This run uses the IHP SG13G2 PDK with a modified .lib file. The gates' delay, capacitance and power values were changed, so the results differ from those of the original IHP SG13G2. The other PDK files (.lef, .gds, wire RC) are unchanged.

--- src/rtl/opa_fwd_stage.sv ---
// opa_fwd_stage
//   ALU operand-A select for the pipelined core. Picks operand A from rs1
//   (with EX/MEM forwarding), the PC, zero, or raw rs1, holds issue while a
//   load in EX still owes rs1, and registers the result into the ID/EX
//   boundary behind a valid/ready handshake.
//
// Ports
//   clk, rst            clock (rising edge), asynchronous active-high reset
//   in_valid/in_ready   upstream (ID) handshake
//   a_sel               0 rs1 forwarded, 1 pc, 2 zero, 3 rs1 raw
//   rs1_addr, rs1_data  register index and regfile read data
//   pc                  PC of the instruction
//   ex_*                EX-stage write enable, rd, result, is-load flag
//   mem_*               MEM-stage write enable, rd, writeback data
//   flush               kill the held and the incoming operand
//   out_valid/out_ready downstream (EX) handshake
//   opa_out             registered operand A
//   fwd_src             0 regfile, 1 EX, 2 MEM, 3 non-rs1 source
//   stall_cnt           saturating count of load-use stall cycles

module opa_fwd_stage #(
    parameter int XLEN  = 32,
    parameter int AW    = 5,
    parameter int CNT_W = 16
) (
    input  logic             clk,
    input  logic             rst,
    input  logic             in_valid,
    output logic             in_ready,
    input  logic [1:0]       a_sel,
    input  logic [AW-1:0]    rs1_addr,
    input  logic [XLEN-1:0]  rs1_data,
    input  logic [XLEN-1:0]  pc,
    input  logic             ex_wen,
    input  logic [AW-1:0]    ex_rd,
    input  logic [XLEN-1:0]  ex_data,
    input  logic             ex_is_load,
    input  logic             mem_wen,
    input  logic [AW-1:0]    mem_rd,
    input  logic [XLEN-1:0]  mem_data,
    input  logic             flush,
    output logic             out_valid,
    input  logic             out_ready,
    output logic [XLEN-1:0]  opa_out,
    output logic [1:0]       fwd_src,
    output logic [CNT_W-1:0] stall_cnt
);

    localparam logic [CNT_W-1:0] CNT_ONE = CNT_W'(1);

    logic            ex_hit;
    logic            mem_hit;
    logic            hazard;
    logic            capture;
    logic [XLEN-1:0] src_val;
    logic [1:0]      src_tag;

    // x0 never matches, so writes to x0 in later stages are never forwarded.
    assign ex_hit  = ex_wen  && (ex_rd  == rs1_addr) && (rs1_addr != '0);
    assign mem_hit = mem_wen && (mem_rd == rs1_addr) && (rs1_addr != '0);

    // Only the forwarded rs1 path cares about a load still in EX.
    assign hazard  = in_valid && (a_sel == 2'd0) && ex_hit && ex_is_load;

    // Flush is deliberately kept out of in_ready; it only blocks the capture.
    assign in_ready = !hazard && (!out_valid || out_ready);
    assign capture  = in_valid && in_ready && !flush;

    always_comb begin
        src_val = '0;
        src_tag = 2'd3;
        case (a_sel)
            2'd0: begin
                src_tag = 2'd0;
                if (rs1_addr == '0) begin
                    src_val = '0;
                end else if (ex_hit) begin
                    src_val = ex_data;
                    src_tag = 2'd1;
                end else if (mem_hit) begin
                    src_val = mem_data;
                    src_tag = 2'd2;
                end else begin
                    src_val = rs1_data;
                end
            end
            2'd1:    src_val = pc;
            2'd2:    src_val = '0;
            default: src_val = rs1_data;
        endcase
    end

    always_ff @(posedge clk or posedge rst) begin
        if (rst) begin
            out_valid <= 1'b0;
            opa_out   <= '0;
            fwd_src   <= 2'd0;
            stall_cnt <= '0;
        end else begin
            if (flush) begin
                out_valid <= 1'b0;
            end else if (capture) begin
                out_valid <= 1'b1;
                opa_out   <= src_val;
                fwd_src   <= src_tag;
            end else if (out_valid && out_ready) begin
                out_valid <= 1'b0;
            end

            if (hazard && !flush && (stall_cnt != '1)) begin
                stall_cnt <= stall_cnt + CNT_ONE;
            end
        end
    end

endmodule
--- config.mk ---
export PLATFORM = ihp-sg13g2
export DESIGN_NAME = opa_fwd_stage
export DESIGN_NICKNAME = d
export VERILOG_FILES = /design/src/rtl/opa_fwd_stage.sv
export SDC_FILE = /design/constraint.sdc
export NUM_CORES = 1
export LEC_CHECK = 0
export BUFFER_PORTS_ARGS = -buffer_cell sg13g2_buf_2
export CAP_MARGIN = 20
export CORE_MARGIN = 22
export CORE_UTILIZATION = 49
export DETAILED_ROUTE_END_ITERATION = 10
export LIB_FILES = /design/modified/sg13g2_stdcell_typ_1p20V_25C.lib
export PLACE_DENSITY = 0.89
export SYNTH_ARGS = -nofsm -noshare
export SYNTH_HDL_FRONTEND = slang
export SYNTH_SLANG_ARGS = --single-unit
--- constraint.sdc ---
create_clock -name clk -period 2.8 [get_ports clk]
set_clock_uncertainty 0.1 [all_clocks]
set_input_delay 0.56 -clock clk [delete_from_list [all_inputs] [get_ports clk]]
set_output_delay 0.56 -clock clk [all_outputs]
set_load 0.005 [all_outputs]
--- ihp-sg13g2_excerpts/config.mk ---
# Excerpt of ihp-sg13g2/config.mk
# A value set with ?= is a default, which the design's own settings replace.
export DONT_USE_CELLS += \
sg13g2_lgcp_1 \
sg13g2_sighold \
sg13g2_slgcp_1 \
sg13g2_dfrbp_2
export IO_PLACER_V ?= Metal2
export IO_PLACER_H ?= Metal3
export MIN_ROUTING_LAYER    ?= Metal2
export MAX_ROUTING_LAYER    ?= Metal5
--- ihp-sg13g2_excerpts/tech.lef ---
# Excerpt of ihp-sg13g2/lef/sg13g2_tech.lef
LAYER Metal1
  TYPE ROUTING ;
  DIRECTION HORIZONTAL ;
  PITCH 0.42 ;
  WIDTH 0.16 ;
END Metal1
LAYER Metal2
  TYPE ROUTING ;
  DIRECTION VERTICAL ;
  PITCH 0.48 ;
  WIDTH 0.20 ;
END Metal2
LAYER Metal3
  TYPE ROUTING ;
  DIRECTION HORIZONTAL ;
  PITCH 0.42 ;
  WIDTH 0.20 ;
END Metal3
LAYER Metal4
  TYPE ROUTING ;
  DIRECTION VERTICAL ;
  PITCH 0.48 ;
  WIDTH 0.20 ;
END Metal4
LAYER Metal5
  TYPE ROUTING ;
  DIRECTION HORIZONTAL ;
  PITCH 0.42 ;
  WIDTH 0.20 ;
END Metal5
# Excerpt of ihp-sg13g2/lef/sg13g2_stdcell.lef
SITE CoreSite
  CLASS CORE ;
  SIZE 0.48 BY 3.78 ;
END CoreSite
--- ihp-sg13g2_excerpts/setRC.tcl ---
# Excerpt of ihp-sg13g2/setRC.tcl
# Resistance in kohm and capacitance in pF, per um of wire. Final timing uses extracted values instead.
set_layer_rc -layer Metal2 -resistance 2.53519E-03 -capacitance 1.69121E-04
set_layer_rc -layer Metal3 -resistance 1.54329E-03 -capacitance 1.82832E-04
set_layer_rc -layer Metal4 -resistance 6.31424E-04 -capacitance 1.66454E-04
set_layer_rc -layer Metal5 -resistance 6.84051E-04 -capacitance 8.57431E-05
set_wire_rc -signal -resistance 2.07259E-03 -capacitance 1.73072E-04
set_wire_rc -clock -resistance 2.48603E-03 -capacitance 1.44812E-04
--- ihp-sg13g2_excerpts/modified/cells.lib ---
/* modified .lib: these are not the original PDK's values */
/* Excerpt of the modified library that the flow read. It holds, for a selection of cell families,
   the type with the most total area after synthesis (run 1). Some cells of the worst setup path
   after synthesis (run 1) are included. Delay tables are given for some arcs of that path, cut to
   the rows and columns near its slews and loads. Of an arc's conditions, only those that set its
   delay on the path are kept. Further tables are examples, with their first few index points only.
   Everything else is left out. */
/* /design/modified/sg13g2_stdcell_typ_1p20V_25C.lib (modified) */
library (sg13g2_stdcell_typ_1p20V_25C) {
  delay_model : table_lookup;
  capacitive_load_unit (1,pf);
  leakage_power_unit : "1pW";
  time_unit : "1ns";
  voltage_unit : "1V";
  input_threshold_pct_fall : 50;
  input_threshold_pct_rise : 50;
  nom_voltage : 1.2;
  output_threshold_pct_fall : 50;
  output_threshold_pct_rise : 50;
  slew_lower_threshold_pct_fall : 20;
  slew_lower_threshold_pct_rise : 20;
  slew_upper_threshold_pct_fall : 80;
  slew_upper_threshold_pct_rise : 80;
  power_lut_template (POWER_7x7ds1) {
    variable_1 : input_transition_time;
    variable_2 : total_output_net_capacitance;
  }
  lu_table_template (TIMING_DELAY_7x7ds1) {
    variable_1 : input_net_transition;
    variable_2 : total_output_net_capacitance;
  }
  power_lut_template (passive_POWER_7x1ds1) {
    variable_1 : input_transition_time;
  }
  cell (sg13g2_a21oi_1) {
    area : 9.072;
    cell_leakage_power : 51.5147;
    pin (Y) {
      direction : "output";
      function : "!((A1*A2)+B1)";
      internal_power () {
        related_pin : "B1";
        rise_power (POWER_7x7ds1) {
          index_1 ("0.0186, 0.0966");
          index_2 ("0.001, 0.0234");
          values ( \
            "0.00114649, 0.00137523", \
            "0.0011161, 0.00124801" \
          );
        }
      }
    }
    pin (A1) {
      direction : "input";
      capacitance : 0.00373726;
    }
    pin (A2) {
      direction : "input";
      capacitance : 0.00378137;
    }
    pin (B1) {
      direction : "input";
      capacitance : 0.00356908;
    }
  }
  cell (sg13g2_a22oi_1) {
    area : 10.8486;
    pin (Y) {
      direction : "output";
      function : "!((A1*A2)+(B1*B2))";
      timing () {
        related_pin : "B1";
        timing_sense : negative_unate;
        timing_type : combinational;
        when : "(A1 * !A2)";
        cell_fall (TIMING_DELAY_7x7ds1) {
          index_1 ("0.0966, 0.174");
          index_2 ("0.001, 0.0234");
          values ( \
            "0.0982616, 0.25636", \
            "0.121932, 0.304048" \
          );
        }
      }
    }
    pin (A1) {
      direction : "input";
      capacitance : 0.00384848;
    }
    pin (A2) {
      direction : "input";
      capacitance : 0.00383866;
    }
    pin (B1) {
      direction : "input";
      capacitance : 0.00376696;
    }
    pin (B2) {
      direction : "input";
      capacitance : 0.00373908;
    }
  }
  cell (sg13g2_and4_1) {
    area : 14.5152;
    cell_leakage_power : 83.5499;
    pin (X) {
      direction : "output";
      function : "(A*B*C*D)";
      timing () {
        related_pin : "D";
        timing_sense : positive_unate;
        timing_type : combinational;
        cell_rise (TIMING_DELAY_7x7ds1) {
          index_1 ("0.0186, 0.0966");
          index_2 ("0.001, 0.0234");
          values ( \
            "0.250008, 0.398302", \
            "0.300038, 0.449018" \
          );
        }
      }
    }
    pin (A) {
      direction : "input";
      capacitance : 0.00241717;
    }
    pin (B) {
      direction : "input";
      capacitance : 0.00254571;
    }
    pin (C) {
      direction : "input";
      capacitance : 0.00254101;
    }
    pin (D) {
      direction : "input";
      capacitance : 0.00254913;
    }
  }
  cell (sg13g2_buf_2) {
    area : 9.072;
    pin (X) {
      direction : "output";
      function : "A";
      timing () {
        related_pin : "A";
        timing_sense : positive_unate;
        timing_type : combinational;
        cell_rise (TIMING_DELAY_7x7ds1) {
          index_1 ("0.0186, 0.0966");
          index_2 ("0.001, 0.0468, 0.078");
          values ( \
            "0.0588717, 0.132512, 0.178465", \
            "0.0981838, 0.172959, 0.218862" \
          );
        }
      }
    }
    pin (A) {
      direction : "input";
      capacitance : 0.00254068;
    }
  }
  cell (sg13g2_buf_8) {
    area : 23.5872;
    cell_leakage_power : 318.637;
    pin (X) {
      direction : "output";
      function : "A";
    }
    pin (A) {
      direction : "input";
      capacitance : 0.00830881;
    }
  }
  cell (sg13g2_dfrbpq_1) {
    area : 48.9888;
    cell_leakage_power : 270.573;
    pin (Q) {
      direction : "output";
      function : "IQ";
      timing () {
        related_pin : "CLK";
        timing_sense : non_unate;
        timing_type : rising_edge;
        cell_rise (TIMING_DELAY_7x7ds1) {
          index_1 ("0.0186, 0.0966");
          index_2 ("0.001, 0.0234, 0.039");
          values ( \
            "0.179759, 0.254789, 0.304603", \
            "0.222965, 0.298657, 0.348604" \
          );
        }
      }
    }
    pin (CLK) {
      direction : "input";
      capacitance : 0.00288047;
      internal_power () {
        rise_power (passive_POWER_7x1ds1) {
          index_1 ("0.0186, 0.0966, 0.174");
          values ( \
            "0.00806416, 0.00778216, 0.00780144" \
          );
        }
      }
    }
    pin (D) {
      direction : "input";
      capacitance : 0.0014764;
    }
    pin (RESET_B) {
      direction : "input";
      capacitance : 0.00529013;
    }
    ff (IQ,IQN) {
      clear : "RESET_B'";
      clocked_on : "CLK";
      next_state : "D";
    }
  }
  cell (sg13g2_inv_1) {
    area : 5.4432;
    cell_leakage_power : 43.4722;
    pin (Y) {
      direction : "output";
      function : "!(A)";
      timing () {
        related_pin : "A";
        timing_sense : negative_unate;
        timing_type : combinational;
        cell_rise (TIMING_DELAY_7x7ds1) {
          index_1 ("0.0966, 0.174, 0.3294");
          index_2 ("0.001, 0.0234, 0.039");
          values ( \
            "0.0681151, 0.217818, 0.294705", \
            "0.0845754, 0.275361, 0.361215", \
            "0.105079, 0.364379, 0.472668" \
          );
        }
      }
    }
    pin (A) {
      direction : "input";
      capacitance : 0.00372769;
    }
  }
  cell (sg13g2_mux2_1) {
    area : 18.144;
    cell_leakage_power : 224.168;
    pin (X) {
      direction : "output";
      function : "(!S*A0)+(S*A1)";
      timing () {
        related_pin : "A0";
        timing_sense : positive_unate;
        timing_type : combinational;
        cell_rise (TIMING_DELAY_7x7ds1) {
          index_1 ("0.0186, 0.0966");
          index_2 ("0.001, 0.0234");
          values ( \
            "0.0847611, 0.160528", \
            "0.122863, 0.198986" \
          );
        }
      }
      internal_power () {
        related_pin : "S";
        rise_power (POWER_7x7ds1) {
          index_1 ("0.0186, 0.0966, 0.174");
          index_2 ("0.001, 0.0234");
          values ( \
            "0.00553683, 0.005769", \
            "0.00548111, 0.00570151", \
            "0.00546208, 0.00563929" \
          );
        }
      }
    }
    pin (A0) {
      direction : "input";
      capacitance : 0.00383716;
    }
    pin (A1) {
      direction : "input";
      capacitance : 0.00398076;
    }
    pin (S) {
      direction : "input";
      capacitance : 0.00696943;
    }
  }
  cell (sg13g2_nand2_1) {
    area : 7.2576;
    cell_leakage_power : 42.2477;
    pin (Y) {
      direction : "output";
      function : "!(A*B)";
    }
    pin (A) {
      direction : "input";
      capacitance : 0.00406916;
    }
    pin (B) {
      direction : "input";
      capacitance : 0.00419915;
    }
  }
  cell (sg13g2_nand4_1) {
    area : 10.8864;
    pin (Y) {
      direction : "output";
      function : "!(A*B*C*D)";
      timing () {
        related_pin : "C";
        timing_sense : negative_unate;
        timing_type : combinational;
        cell_fall (TIMING_DELAY_7x7ds1) {
          index_1 ("0.0186, 0.0966");
          index_2 ("0.001, 0.0234, 0.039");
          values ( \
            "0.0934438, 0.303395, 0.447953", \
            "0.123711, 0.33878, 0.483831" \
          );
        }
      }
    }
    pin (A) {
      direction : "input";
      capacitance : 0.00404815;
    }
    pin (B) {
      direction : "input";
      capacitance : 0.00424458;
    }
    pin (C) {
      direction : "input";
      capacitance : 0.00427099;
    }
    pin (D) {
      direction : "input";
      capacitance : 0.00422907;
    }
  }
  cell (sg13g2_nor3_2) {
    area : 16.3296;
    cell_leakage_power : 105.855;
    pin (Y) {
      direction : "output";
      function : "!(A+B+C)";
      timing () {
        related_pin : "A";
        timing_sense : negative_unate;
        timing_type : combinational;
        cell_rise (TIMING_DELAY_7x7ds1) {
          index_1 ("0.0186, 0.0966, 0.174");
          index_2 ("0.001, 0.0468, 0.078");
          values ( \
            "0.0768024, 0.301964, 0.453012", \
            "0.104379, 0.332058, 0.483652", \
            "0.120753, 0.355969, 0.507607" \
          );
        }
      }
    }
    pin (A) {
      direction : "input";
      capacitance : 0.0056445;
    }
    pin (B) {
      direction : "input";
      capacitance : 0.00563676;
    }
    pin (C) {
      direction : "input";
      capacitance : 0.00546041;
    }
  }
  cell (sg13g2_o21ai_1) {
    area : 9.072;
    cell_leakage_power : 121.574;
    pin (Y) {
      direction : "output";
      function : "!((A1+A2)*B1)";
      timing () {
        related_pin : "A1";
        timing_sense : negative_unate;
        timing_type : combinational;
        cell_rise (TIMING_DELAY_7x7ds1) {
          index_1 ("0.0186, 0.0966, 0.174");
          index_2 ("0.001, 0.0234");
          values ( \
            "0.0929097, 0.310842", \
            "0.132534, 0.355884", \
            "0.158299, 0.394433" \
          );
        }
      }
    }
    pin (A1) {
      direction : "input";
      capacitance : 0.00364127;
    }
    pin (A2) {
      direction : "input";
      capacitance : 0.00360785;
    }
    pin (B1) {
      direction : "input";
      capacitance : 0.0034664;
    }
  }
  cell (sg13g2_or2_1) {
    area : 9.072;
    cell_leakage_power : 65.4901;
    pin (X) {
      direction : "output";
      function : "(A+B)";
      timing () {
        related_pin : "A";
        timing_sense : positive_unate;
        timing_type : combinational;
        cell_rise (TIMING_DELAY_7x7ds1) {
          index_1 ("0.0186, 0.0966");
          index_2 ("0.001, 0.0234");
          values ( \
            "0.0890594, 0.193299", \
            "0.147778, 0.252844" \
          );
        }
      }
    }
    pin (A) {
      direction : "input";
      capacitance : 0.00281437;
    }
    pin (B) {
      direction : "input";
      capacitance : 0.00261872;
    }
  }
  cell (sg13g2_xnor2_1) {
    area : 14.5152;
    cell_leakage_power : 177.238;
    pin (Y) {
      direction : "output";
      function : "!(A^B)";
      timing () {
        related_pin : "A";
        timing_sense : positive_unate;
        timing_type : combinational;
        when : "B";
        cell_rise (TIMING_DELAY_7x7ds1) {
          index_1 ("0.0186, 0.0966, 0.174");
          index_2 ("0.001, 0.0234");
          values ( \
            "0.0860513, 0.166266", \
            "0.122614, 0.20399", \
            "0.147624, 0.230311" \
          );
        }
      }
    }
    pin (A) {
      direction : "input";
      capacitance : 0.00792672;
    }
    pin (B) {
      direction : "input";
      capacitance : 0.00717452;
    }
  }
}
The following results are with the modified .lib, not the original.
# Yosys cells after proc, flatten, opt, wreduce, memory -nomap -nowiden
# Cells that the tools add are included.
# classes
addsub	1
n_mul	0
div	0
order_cmp	0
n_eq_ne	5
n_shift	0
mux	11
bitwise	1
reduce_logical	22
# ops
cell	count
32-bit two-way mux	3
32-bit one-hot mux with 3 select lines	1
16-bit by 1-bit adder with 16-bit output (second input constant)	1
16-bit inequality test (second input constant)	1
1-bit logical AND	13
5-bit equality test	2
2-bit two-way mux	4
5-bit zero test	1
5-bit nonzero test	1
1-bit zero test	3
1-bit two-way mux	3
3-bit nonzero test	1
2-bit by 1-bit equality test with 1-bit output (second input constant)	1
2-bit equality test (second input constant)	1
2-bit zero test	1
2-bit AND reduction	1
1-bit logical OR	1
1-bit inverter	1
# word_totals
register_bits	51
latchBits	0
ram_bits	0
mem_bits_ro	0
inputBits	153
out_inout_bits	52
elab_cells	44
mem_count	0

# Depth between registers and ports, before layout
# Gate-level depths: netlist (run 1).
# depth
word_depth	11
depth_mapped	9
ltp_nobuf	6

# Least setup slack after synthesis (run 1)
# Ideal clock, no wire load.
# synth_path
path_kind	input to output
from	input ex_rd[3]
to	output in_ready
arrival_ps	1506
slack_ps	634
path_stages	6
n_path_buf	1
cell_sequence	xnor2_1 > and4_1 > buf_2 > nand4_1 > inv_1 > a22oi_1
# synth_between
elab_chain_len	7
# synth_lines
element	line	text
from (decl)	35	input logic [AW-1:0] ex_rd,
5-bit equality test	59	assign ex_hit = ex_wen && (ex_rd == rs1_addr) && (rs1_addr != '0);
1-bit logical AND (2 in a row)	59	
1-bit logical AND (2 in a row)	63	assign hazard = in_valid && (a_sel == 2'd0) && ex_hit && ex_is_load;
1-bit zero test	66	assign in_ready = !hazard && (!out_valid || out_ready);
1-bit logical AND	66	
to (decl)	29	output logic in_ready,
# No other way between the ends.

# Worst setup path in the final report (run 1)
# layout_path
from	input rs1_addr[1]
to	output in_ready
# layout_between
elab_chain_len	7
word_cells_on_any_way	8
cone_classes	1 x eq/ne; 7 x reduce/logical
# layout_lines
element	line	text
from (decl)	31	input logic [AW-1:0] rs1_addr,
5-bit equality test	59	
1-bit logical AND	59	
1-bit logical AND (*)	59	
1-bit logical AND (*) (2 in a row)	63	
1-bit zero test (*)	66	
1-bit logical AND (*)	66	
# Mark *: on every way between the ends. The rest lies on a longest branch, timed or not.

# Cells and area after synthesis (run 1), for the excerpt's cell types
# synth_cells_by_type
cell	count	total_area_um2
dfrbpq_1	51	2498.4
mux2_1	36	653.2
a21oi_1	66	598.8
a22oi_1	33	358.0
o21ai_1	34	308.4
nand2_1	41	297.6
xnor2_1	18	261.3
inv_1	38	206.8
buf_8	8	188.7
and4_1	6	87.1
nand4_1	8	87.1
buf_2	7	63.5
nor3_2	2	32.7
or2_1	2	18.1
other types (13)	79	899.9
all cells	429	6559.6

# Cell delays on the worst setup path before layout (run 1)
# Ideal clock, no wire load.
# synth_launch
path_kind	input to output
port_arrival_ns	0.5600
# synth_path_arcs
cell	pins	edges	input_transition_ns	fanout	output_load_pF	arc_delay_ns	out_arrival_ns
xnor2_1	A -> Y	rise -> rise	0.0000	1	0.0026	0.0830	0.6430
and4_1	D -> X	rise -> rise	0.0594	1	0.0026	0.2867	0.9298
buf_2	A -> X	rise -> rise	0.0672	4	0.0158	0.1075	1.0372
nand4_1	C -> Y	rise -> fall	0.0477	3	0.0133	0.2215	1.2587
inv_1	A -> Y	fall -> rise	0.2243	1	0.0039	0.1191	1.3778
a22oi_1	B1 -> Y	rise -> fall	0.1004	1	0.0050	0.1279	1.5057
# synth_capture
arrival_ns	1.5057
t_required_ns	2.1400
slack_ns	0.6343

The following results are with the modified .lib, not the original.
==> impl_metrics.ini, run 1 <==
[run_status]
status = finished, final reports clean

[die]
die_h_um = 159.7
coreArea_um2 = 13060
placementRows = 30
n_tap_cell = 0
die_w_um = 159.7
start_util_pct = 50.22
dieArea_um2 = 25510
pin_count = 205

[grt]
grt_use_total_pct = 10.54
antenna_found_initial = 0
first_global_vias = 4109
grt_pass1_wl_um = 30190
grt_overflow = 0
grt_start_max_net_pins = 9

[place]
dp_hpwl_um = 17530
place_congestion = 0.6233
numPlacedInstances = 656
io_buffers = 204
pre_cts_ws_ps = 77.59

[clock_tree]
cts_buffer_depth = 2
cts_hold_buf = 0
postCtsSetupRepairBufs = 0
htree_levels = 3
numCtsBuffers = 9
clock_sinks = 51
clk_latency_ps = 250
cts_resized = 0
clk_pin_slew_worst_paths_ps = 50
cts-root-buf = buf_4
cts_tree = built

[worst_hold_path]
hold_class = reg -> reg
hold_path_startpoint = stall_cnt[3]
hold_end = stall_cnt[3]
holdPathStages = 1

[setup_path]
r2r-end = stall_cnt[15]
crit_fanout = 4
cp_data_required_time_ps = 2140
crit_start = rs1_addr[1]
worstRegToRegCells = 5
crit_arrival_ps = 1960
cp-end-kind = primary output
r2r_start = stall_cnt[0]
worst-r2r-setup-slack_ps = 720
crit_path_start_kind = input port
critPathKind = in -> out

[synthesis]
synth_flop_cell = dfrbpq_1
synth_top_cell_area_share_pct = 38.09
ys_seq_area_share_pct = 38.09
synth_area_um2 = 6561
synth_common_cells = a21oi_1, dfrbpq_1, nand2_1
ys_ff_latch = 51
synth_cells = 429
yosysTopAreaCell = dfrbpq_1
syn_nets = 582
postSynthAreaPerCell_um2 = 15.29
ys.warnings.count = 1
synth_cell_types = 27
synthTopCellsByArea = dfrbpq_1, mux2_1, a21oi_1, a21o_1, a22oi_1
synth.most_common_cell = a21oi_1

[routing]
first_iter_violations = 301
routed-wl-metal3_um = 8035
dr_total_vias = 4119
dr.max_layer_used = Metal4
metal2Wirelength_um = 10920
firstDrtPassIters = 4
finalWirelength_um = 20280
metal4_length_um = 1322
drcViolationCount = 0
routedWlPerCell_um = 30.27
routed_via_density = 6.148
antenna_left = 0

[timing]
worst_slack_ps = 182.5
slew_headroom_pct = 87.39
setup_tns_ps = 0
rsz0062_at_grt = no
finalHoldViolCount = 0
min_period_ps = 2618
finalCritPeriodShare_pct = 93.48
setup_violations = 0
worstMarginPinSlew_ps = 316.1
max_freq_mhz = 382.0
drv_fanout = 0
final_max_slew_viol_count = 0

[power]
swShare_pct = 26.66
leakage_nw = 264.4
vdd_drop_max_mv = 3.860
p_switching_w = 0.0003783
power_w = 0.001419
p_per_area_nw_per_um2 = 165.5
p_clk_share_pct = 20.7
cellInternalPower_w = 0.001040
seqPwrFrac_pct = 57.4
power_frac_comb_pct = 21.9

[finish]
diodes = 0
fill_cells = 681
multiInputGateArea_um2 = 3357
final_nets = 820
layout-drive-gt1-share_pct = 34.48
seqCellArea_um2 = 2498
instances_no_fill = 670
syn2layout_area_growth_pct = 30.67

[run]
drv_cap = 0
layer usage:
layer	track usage, %	up-vias
Metal5	0	-
Metal4	0.3378	0
Metal3	14.35	207
Metal2	29.37	1889
Metal1	-	2023
cells in the final DEF, fill, tap and decap left out, drive strengths merged, types with 18 or more instances in the layout:
cell and count:
mux2 36, dfrbpq 51, xnor2 18, nand2 41, a22oi 33, a21o 32, buf 281, a21oi 67
o21ai 34, inv 38
through the flow:
step	cell area [um2]	utilization, %	hold slack (ps)
detailed placement	8397	64.28	251.7
global placement	8397	64.28	239.8
global route	8573	65.63	279.5
finish	8573	65.63	265.9
floorplan	6561	-	235.1
CTS	8573	65.63	266.6
how the worst max path moves through the flow:
stage	end	slack [ps]	cells past startpoint
6_report	in_ready	180	7
5_1_grt	in_ready	30	7
4_1_cts	in_ready	200	7
3_5_place_dp	opa_out[23]	80	9
3_3_place_gp	opa_out[23]	170	9
2_1_floorplan	fwd_src[0]	280	1
power by group through the flow:
stage	Combinational (W)	Clock, W	Sequential (W)
6_report	0.000310	0.000294	0.000814
5_1_grt	0.000340	0.000323	0.000820
4_1_cts	0.000310	0.000299	0.000814
3_5_place_dp	0.000307	0	0.000824
3_3_place_gp	0.000297	0	0.000821
2_1_floorplan	0.000128	0	0.000822
layout make-up:
type	count	area share (%)
clock buffers	14	2.053
inverters	38	2.413
multi-input cells	300	39.15
flip-flops and latches	51	29.14
repair buffers	267	27.24
cell families (layout without fill, tap and decap cells):
| kind of cell | count (synthesis) | in the layout | synth area share, % |
|---|---|---|---|
| AO/OA/AOI/OAI | 167 | 167 | 25.93 |
| buffers and inverters | 78 | 319 | 10.76 |
| AND/OR/NAND/NOR | 75 | 75 | 10.40 |
| flip-flops | 51 | 51 | 38.09 |
| multiplexers | 36 | 36 | 9.958 |
| XOR/XNOR | 22 | 22 | 4.868 |
worst max-delay path: stages:
cell,delay [ps]
buf_2,100
xnor2_1,130
and4_1,440
nand4_1,350
inv_1,140
a22oi_1,130
buf_2,110
state kept, by name, summed over array words and instances, names as in the netlist:
signal     flops
opa_out       32
fwd_src        2
stall_cnt     16
out_valid      1
Power figures use the tool's default switching activity.
==> inputs of run 2 (changes only) <==
--- a/config.mk
+++ b/config.mk
@@ -8,10 +8,10 @@
 export BUFFER_PORTS_ARGS = -buffer_cell sg13g2_buf_2
 export CAP_MARGIN = 20
 export CORE_MARGIN = 22
-export CORE_UTILIZATION = 49
+export CORE_UTILIZATION = 52
 export DETAILED_ROUTE_END_ITERATION = 10
 export LIB_FILES = /design/modified/sg13g2_stdcell_typ_1p20V_25C.lib
-export PLACE_DENSITY = 0.89
+export PLACE_DENSITY = 0.94
 export SYNTH_ARGS = -nofsm -noshare
 export SYNTH_HDL_FRONTEND = slang
 export SYNTH_SLANG_ARGS = --single-unit
==> constraint.sdc (replaced) <==
create_clock -name clk -period 3.3 [get_ports clk]
set_clock_uncertainty 0.1 [all_clocks]
set_input_delay 0.66 -clock clk [delete_from_list [all_inputs] [get_ports clk]]
set_output_delay 0.66 -clock clk [all_outputs]
set_load 0.005 [all_outputs]
The following results are with the modified .lib, not the original.
==> impl_metrics.ini, run 2 (synthesis gave the netlist of run 1 again) <==
[run_status]
status = finished, final reports clean

[grt]
grt_start_max_net_pins = 9
first_global_vias = 4108
grt_overflow = 0
grt_use_total_pct = 10.93
grt_pass1_wl_um = 29660
antenna_found_initial = 0

[timing]
min_period_ps = 2799
rsz0062_at_grt = no
drv_fanout = 0
finalCritPeriodShare_pct = 84.82
worst_slack_ps = 501.0
setup_violations = 0
setup_tns_ps = 0
slew_headroom_pct = 77.29
final_max_slew_viol_count = 0
max_freq_mhz = 357.3
worstMarginPinSlew_ps = 569.4
finalHoldViolCount = 0

[power]
leakage_nw = 224.8
p_switching_w = 0.0003159
cellInternalPower_w = 0.0008809
p_clk_share_pct = 20.7
swShare_pct = 26.39
vdd_drop_max_mv = 2.933
p_per_area_nw_per_um2 = 141.0
power_frac_comb_pct = 21.5
seqPwrFrac_pct = 57.8

[setup_path]
crit_arrival_ps = 2040
cp_data_required_time_ps = 2540
cp_cell_sequence = buf_2, or2_1, a21oi_2, nand4_1, inv_1, a22oi_1, buf_2
crit_slowest_cell = nand4_1
crit_start = a_sel[1]
critPathKind = in -> out
crit_path_start_kind = input port
r2r_start = stall_cnt[0]
cp-end-kind = primary output
cpMostUsedCell = buf_2
crit_fanout = 7
slowest_delay_ps = 340

[clock_tree]
cts_tree = built
clk_latency_ps = 240
numCtsBuffers = 9
cts_hold_buf = 0
cts_resized = 0
clk_pin_slew_worst_paths_ps = 50
htree_levels = 3
cts_buffer_depth = 2
postCtsSetupRepairBufs = 0
cts-root-buf = buf_4
clock_sinks = 51

[finish]
diodes = 0
top_register = opa_out
largest_reg_flops = 32
top_regs = opa_out x32, stall_cnt x16, fwd_src x2
layout_common_cells = buf_2, a21oi_1, dfrbpq_1, buf_1, nand2_1
final_area_um2 = 8491
instances_no_fill = 661
final_nets = 811
layout-drive-gt1-share_pct = 34.49
syn2layout_area_growth_pct = 29.42
fin_util_pct = 69.26
final_common_cell = buf_2

[routing]
antenna_left = 0
routed-wl-metal3_um = 8263
routedWlPerCell_um = 30.30
dr_total_vias = 4076
firstDrtPassIters = 4
metal2Wirelength_um = 10750
routed_via_density = 6.166
drcViolationCount = 0
finalWirelength_um = 20030
metal4_length_um = 1004
first_iter_violations = 390

[die]
placementRows = 29
die_w_um = 156.3
n_tap_cell = 0
pin_count = 205
die_h_um = 156.3
coreArea_um2 = 12260
start_util_pct = 53.51
dieArea_um2 = 24440

[place]
numPlacedInstances = 647
io_buffers = 204
pre_cts_ws_ps = 397.8
place_area_um2 = 8315
dp_hpwl_um = 17140
place_congestion = 0.6129

[worst_hold_path]
hold_class = reg -> reg
hold_path_startpoint = stall_cnt[9]

[run]
drv_cap = 0
==> run 2: cell type report <==
cell class                 count  area (um2)
timing repair buffer         258        2253
fill                         605        3769
sequential                    51        2498
clock buffer                  14       176.0
inverter                      38       206.8
multi-input combinational    300        3357
==> run 2: final timing paths <==
| path | to | slack [ps] | cells after the start |
|---|---|---|---|
| worst max-delay path | in_ready | 500 | 7 |
| worst min-delay path | stall_cnt[9] | 270 | 1 |
| worst max register to register | stall_cnt[2] | 1220 | 7 |
| worst min register to register | stall_cnt[9] | 270 | 1 |
| max in group asynchronous | opa_out[20] | 1620 | 4 |
| min in group asynchronous | stall_cnt[14] | 870 | 2 |
==> run 2: critical path, delay by kind of cell <==
kind            cells  cell delay [ps]
compound gates      2              410
buf+inv             3              390
simple gates        2              580
==> run 2: stage by stage <==
stage          hold slack (ps)  total power, W
2_1_floorplan            235.1       0.0008064
3_3_place_gp             239.8       0.0009417
3_5_place_dp             254.6       0.0009565
4_1_cts                  272.5        0.001203
5_1_grt                  293.7        0.001255
6_report                 266.9        0.001197
==> run 2: routing by layer <==
layer / share of wire, % / track usage (%)
Metal2: 54 / 29.90
Metal5: 0.045 / 0
Metal4: 5.0 / 0.3619
Metal3: 41 / 15.30
==> run 2: power by group through the flow <==
stage                     combinational, W  clock, W  sequential, W
final                             0.000257  0.000248       0.000692
after global routing              0.000285  0.000274       0.000695
after CTS                         0.000258  0.000254       0.000691
after detailed placement          0.000258         0       0.000699
after global placement            0.000246         0       0.000696
after floorplan                   0.000109         0       0.000698
==> inputs of run 3 (changes only) <==
--- a/config.mk
+++ b/config.mk
@@ -8,10 +8,10 @@
 export BUFFER_PORTS_ARGS = -buffer_cell sg13g2_buf_2
 export CAP_MARGIN = 20
 export CORE_MARGIN = 22
-export CORE_UTILIZATION = 52
+export CORE_UTILIZATION = 49
 export DETAILED_ROUTE_END_ITERATION = 10
 export LIB_FILES = /design/modified/sg13g2_stdcell_typ_1p20V_25C.lib
-export PLACE_DENSITY = 0.94
+export PLACE_DENSITY = 0.89
 export SYNTH_ARGS = -nofsm -noshare
 export SYNTH_HDL_FRONTEND = slang
 export SYNTH_SLANG_ARGS = --single-unit
==> constraint.sdc (replaced) <==
create_clock -name clk -period 2.9 [get_ports clk]
set_clock_uncertainty 0.1 [all_clocks]
set_input_delay 0.58 -clock clk [delete_from_list [all_inputs] [get_ports clk]]
set_output_delay 0.58 -clock clk [all_outputs]
set_load 0.005 [all_outputs]
The following results are with the modified .lib, not the original.
==> impl_metrics.ini, run 3 (synthesis gave the netlist of run 1 again) <==
[die]
pin_count = 205
coreArea_um2 = 13060
start_util_pct = 50.22
n_tap_cell = 0
die_h_um = 159.7
placementRows = 30
die_w_um = 159.7
dieArea_um2 = 25510

[finish]
largest_reg_flops = 32
seqCellArea_um2 = 2498
instances_no_fill = 670
final_nets = 820
diodes = 0
layout-drive-gt1-share_pct = 35.22
top_regs = opa_out x32, stall_cnt x16, fwd_src x2
layout_common_cells = buf_2, a21oi_1, dfrbpq_1, buf_1, nand2_1
fill_cells = 643
syn2layout_area_growth_pct = 31.55
top_register = opa_out
multiInputGateArea_um2 = 3357
final_common_cell = buf_2

[run_status]
status = finished, final reports clean

[clock_tree]
clk_pin_slew_worst_paths_ps = 50
cts-root-buf = buf_4
postCtsSetupRepairBufs = 0
numCtsBuffers = 9
htree_levels = 3
clock_sinks = 51
clk_latency_ps = 240
cts_hold_buf = 0
cts_resized = 0
cts_buffer_depth = 2
cts_tree = built

[routing]
routed-wl-metal3_um = 8083
metal2Wirelength_um = 11240
firstDrtPassIters = 4
routedWlPerCell_um = 30.71
drcViolationCount = 0
metal4_length_um = 1255
dr_total_vias = 4135
first_iter_violations = 431
routed_via_density = 6.172
antenna_left = 0
finalWirelength_um = 20570

[timing]
finalCritPeriodShare_pct = 92.71
slew_headroom_pct = 81.42
finalHoldViolCount = 0
holdWs_ps = 287.0
rsz0062_at_grt = no
drv_fanout = 0
final_max_slew_viol_count = 0
max_freq_mhz = 371.9
worst_slack_ps = 211.3
worstMarginPinSlew_ps = 465.8
min_period_ps = 2689
setup_violations = 0
setup_tns_ps = 0

[place]
pre_cts_ws_ps = 123.5
io_buffers = 204
place_congestion = 0.6191
dp_hpwl_um = 17820
numPlacedInstances = 656

[power]
p_per_area_nw_per_um2 = 159.4
power_w = 0.001375
leakage_nw = 269.0
vdd_drop_max_mv = 3.676

[setup_path]
cp-end-kind = primary output
crit_arrival_ps = 2010
crit_fanout = 4
cp_data_required_time_ps = 2220
critPathKind = in -> out
crit_path_start_kind = input port

[worst_hold_path]
hold_class = reg -> reg

[grt]
antenna_found_initial = 0
grt_start_max_net_pins = 9
grt_pass1_wl_um = 30420
grt_use_total_pct = 10.65
first_global_vias = 4078
grt_overflow = 0

[run]
drv_cap = 0
==> run 3: changes by cell type in the layout (fill, tap and decap cells not counted), sizes merged <==
cell,previous run,this run
buf,272,281
==> run 3: worst paths after layout <==
kind	slack (ps)	cells past startpoint	to	start
setup / recovery	210	7	in_ready	rs1_addr[1]
hold / removal	290	1	stall_cnt[2]	stall_cnt[2]
setup reg to reg	840	5	stall_cnt[15]	stall_cnt[0]
hold reg to reg	290	1	stall_cnt[2]	stall_cnt[2]
max in group asynchronous	1310	4	opa_out[0]	rst
min in group asynchronous	780	2	out_valid	rst
==> run 3: layout make-up <==
cell class,count,area share (%)
multi-input combinational,300,38.89
clock buffer,14,2.039
inverter,38,2.396
sequential,51,28.95
timing repair buffer,267,27.73
==> run 3: stage by stage <==
step | instance area, um2 | utilization, %
global placement | 8455 | 64.72
detailed placement | 8455 | 64.72
global route | 8631 | 66.07
CTS | 8631 | 66.07
finish | 8631 | 66.07
floorplan | 6561 | -
==> run 3: worst max-delay path, stage by stage <==
cell	delay, ps
buf_2	90
xnor2_1	130
and4_1	430
nand4_1	310
inv_1	190
a22oi_1	150
buf_2	120
==> run 3: routing by layer <==
layer   global-route usage, %  part of all wire, %  vias up
Metal1                      -                    -     2035
Metal2                  29.73                   55     1930
Metal3                  14.32                   39      170
Metal4                 0.5334                  6.1        0
Metal5                      0                    0        -
==> run 3: report_power, final <==
part           internal, W  switching [W]  total (W)
Combinational     0.000128       0.000177   0.000305
Clock             0.000124       0.000160   0.000284
Sequential        0.000755      0.0000315   0.000787
Total              0.00101       0.000368    0.00138
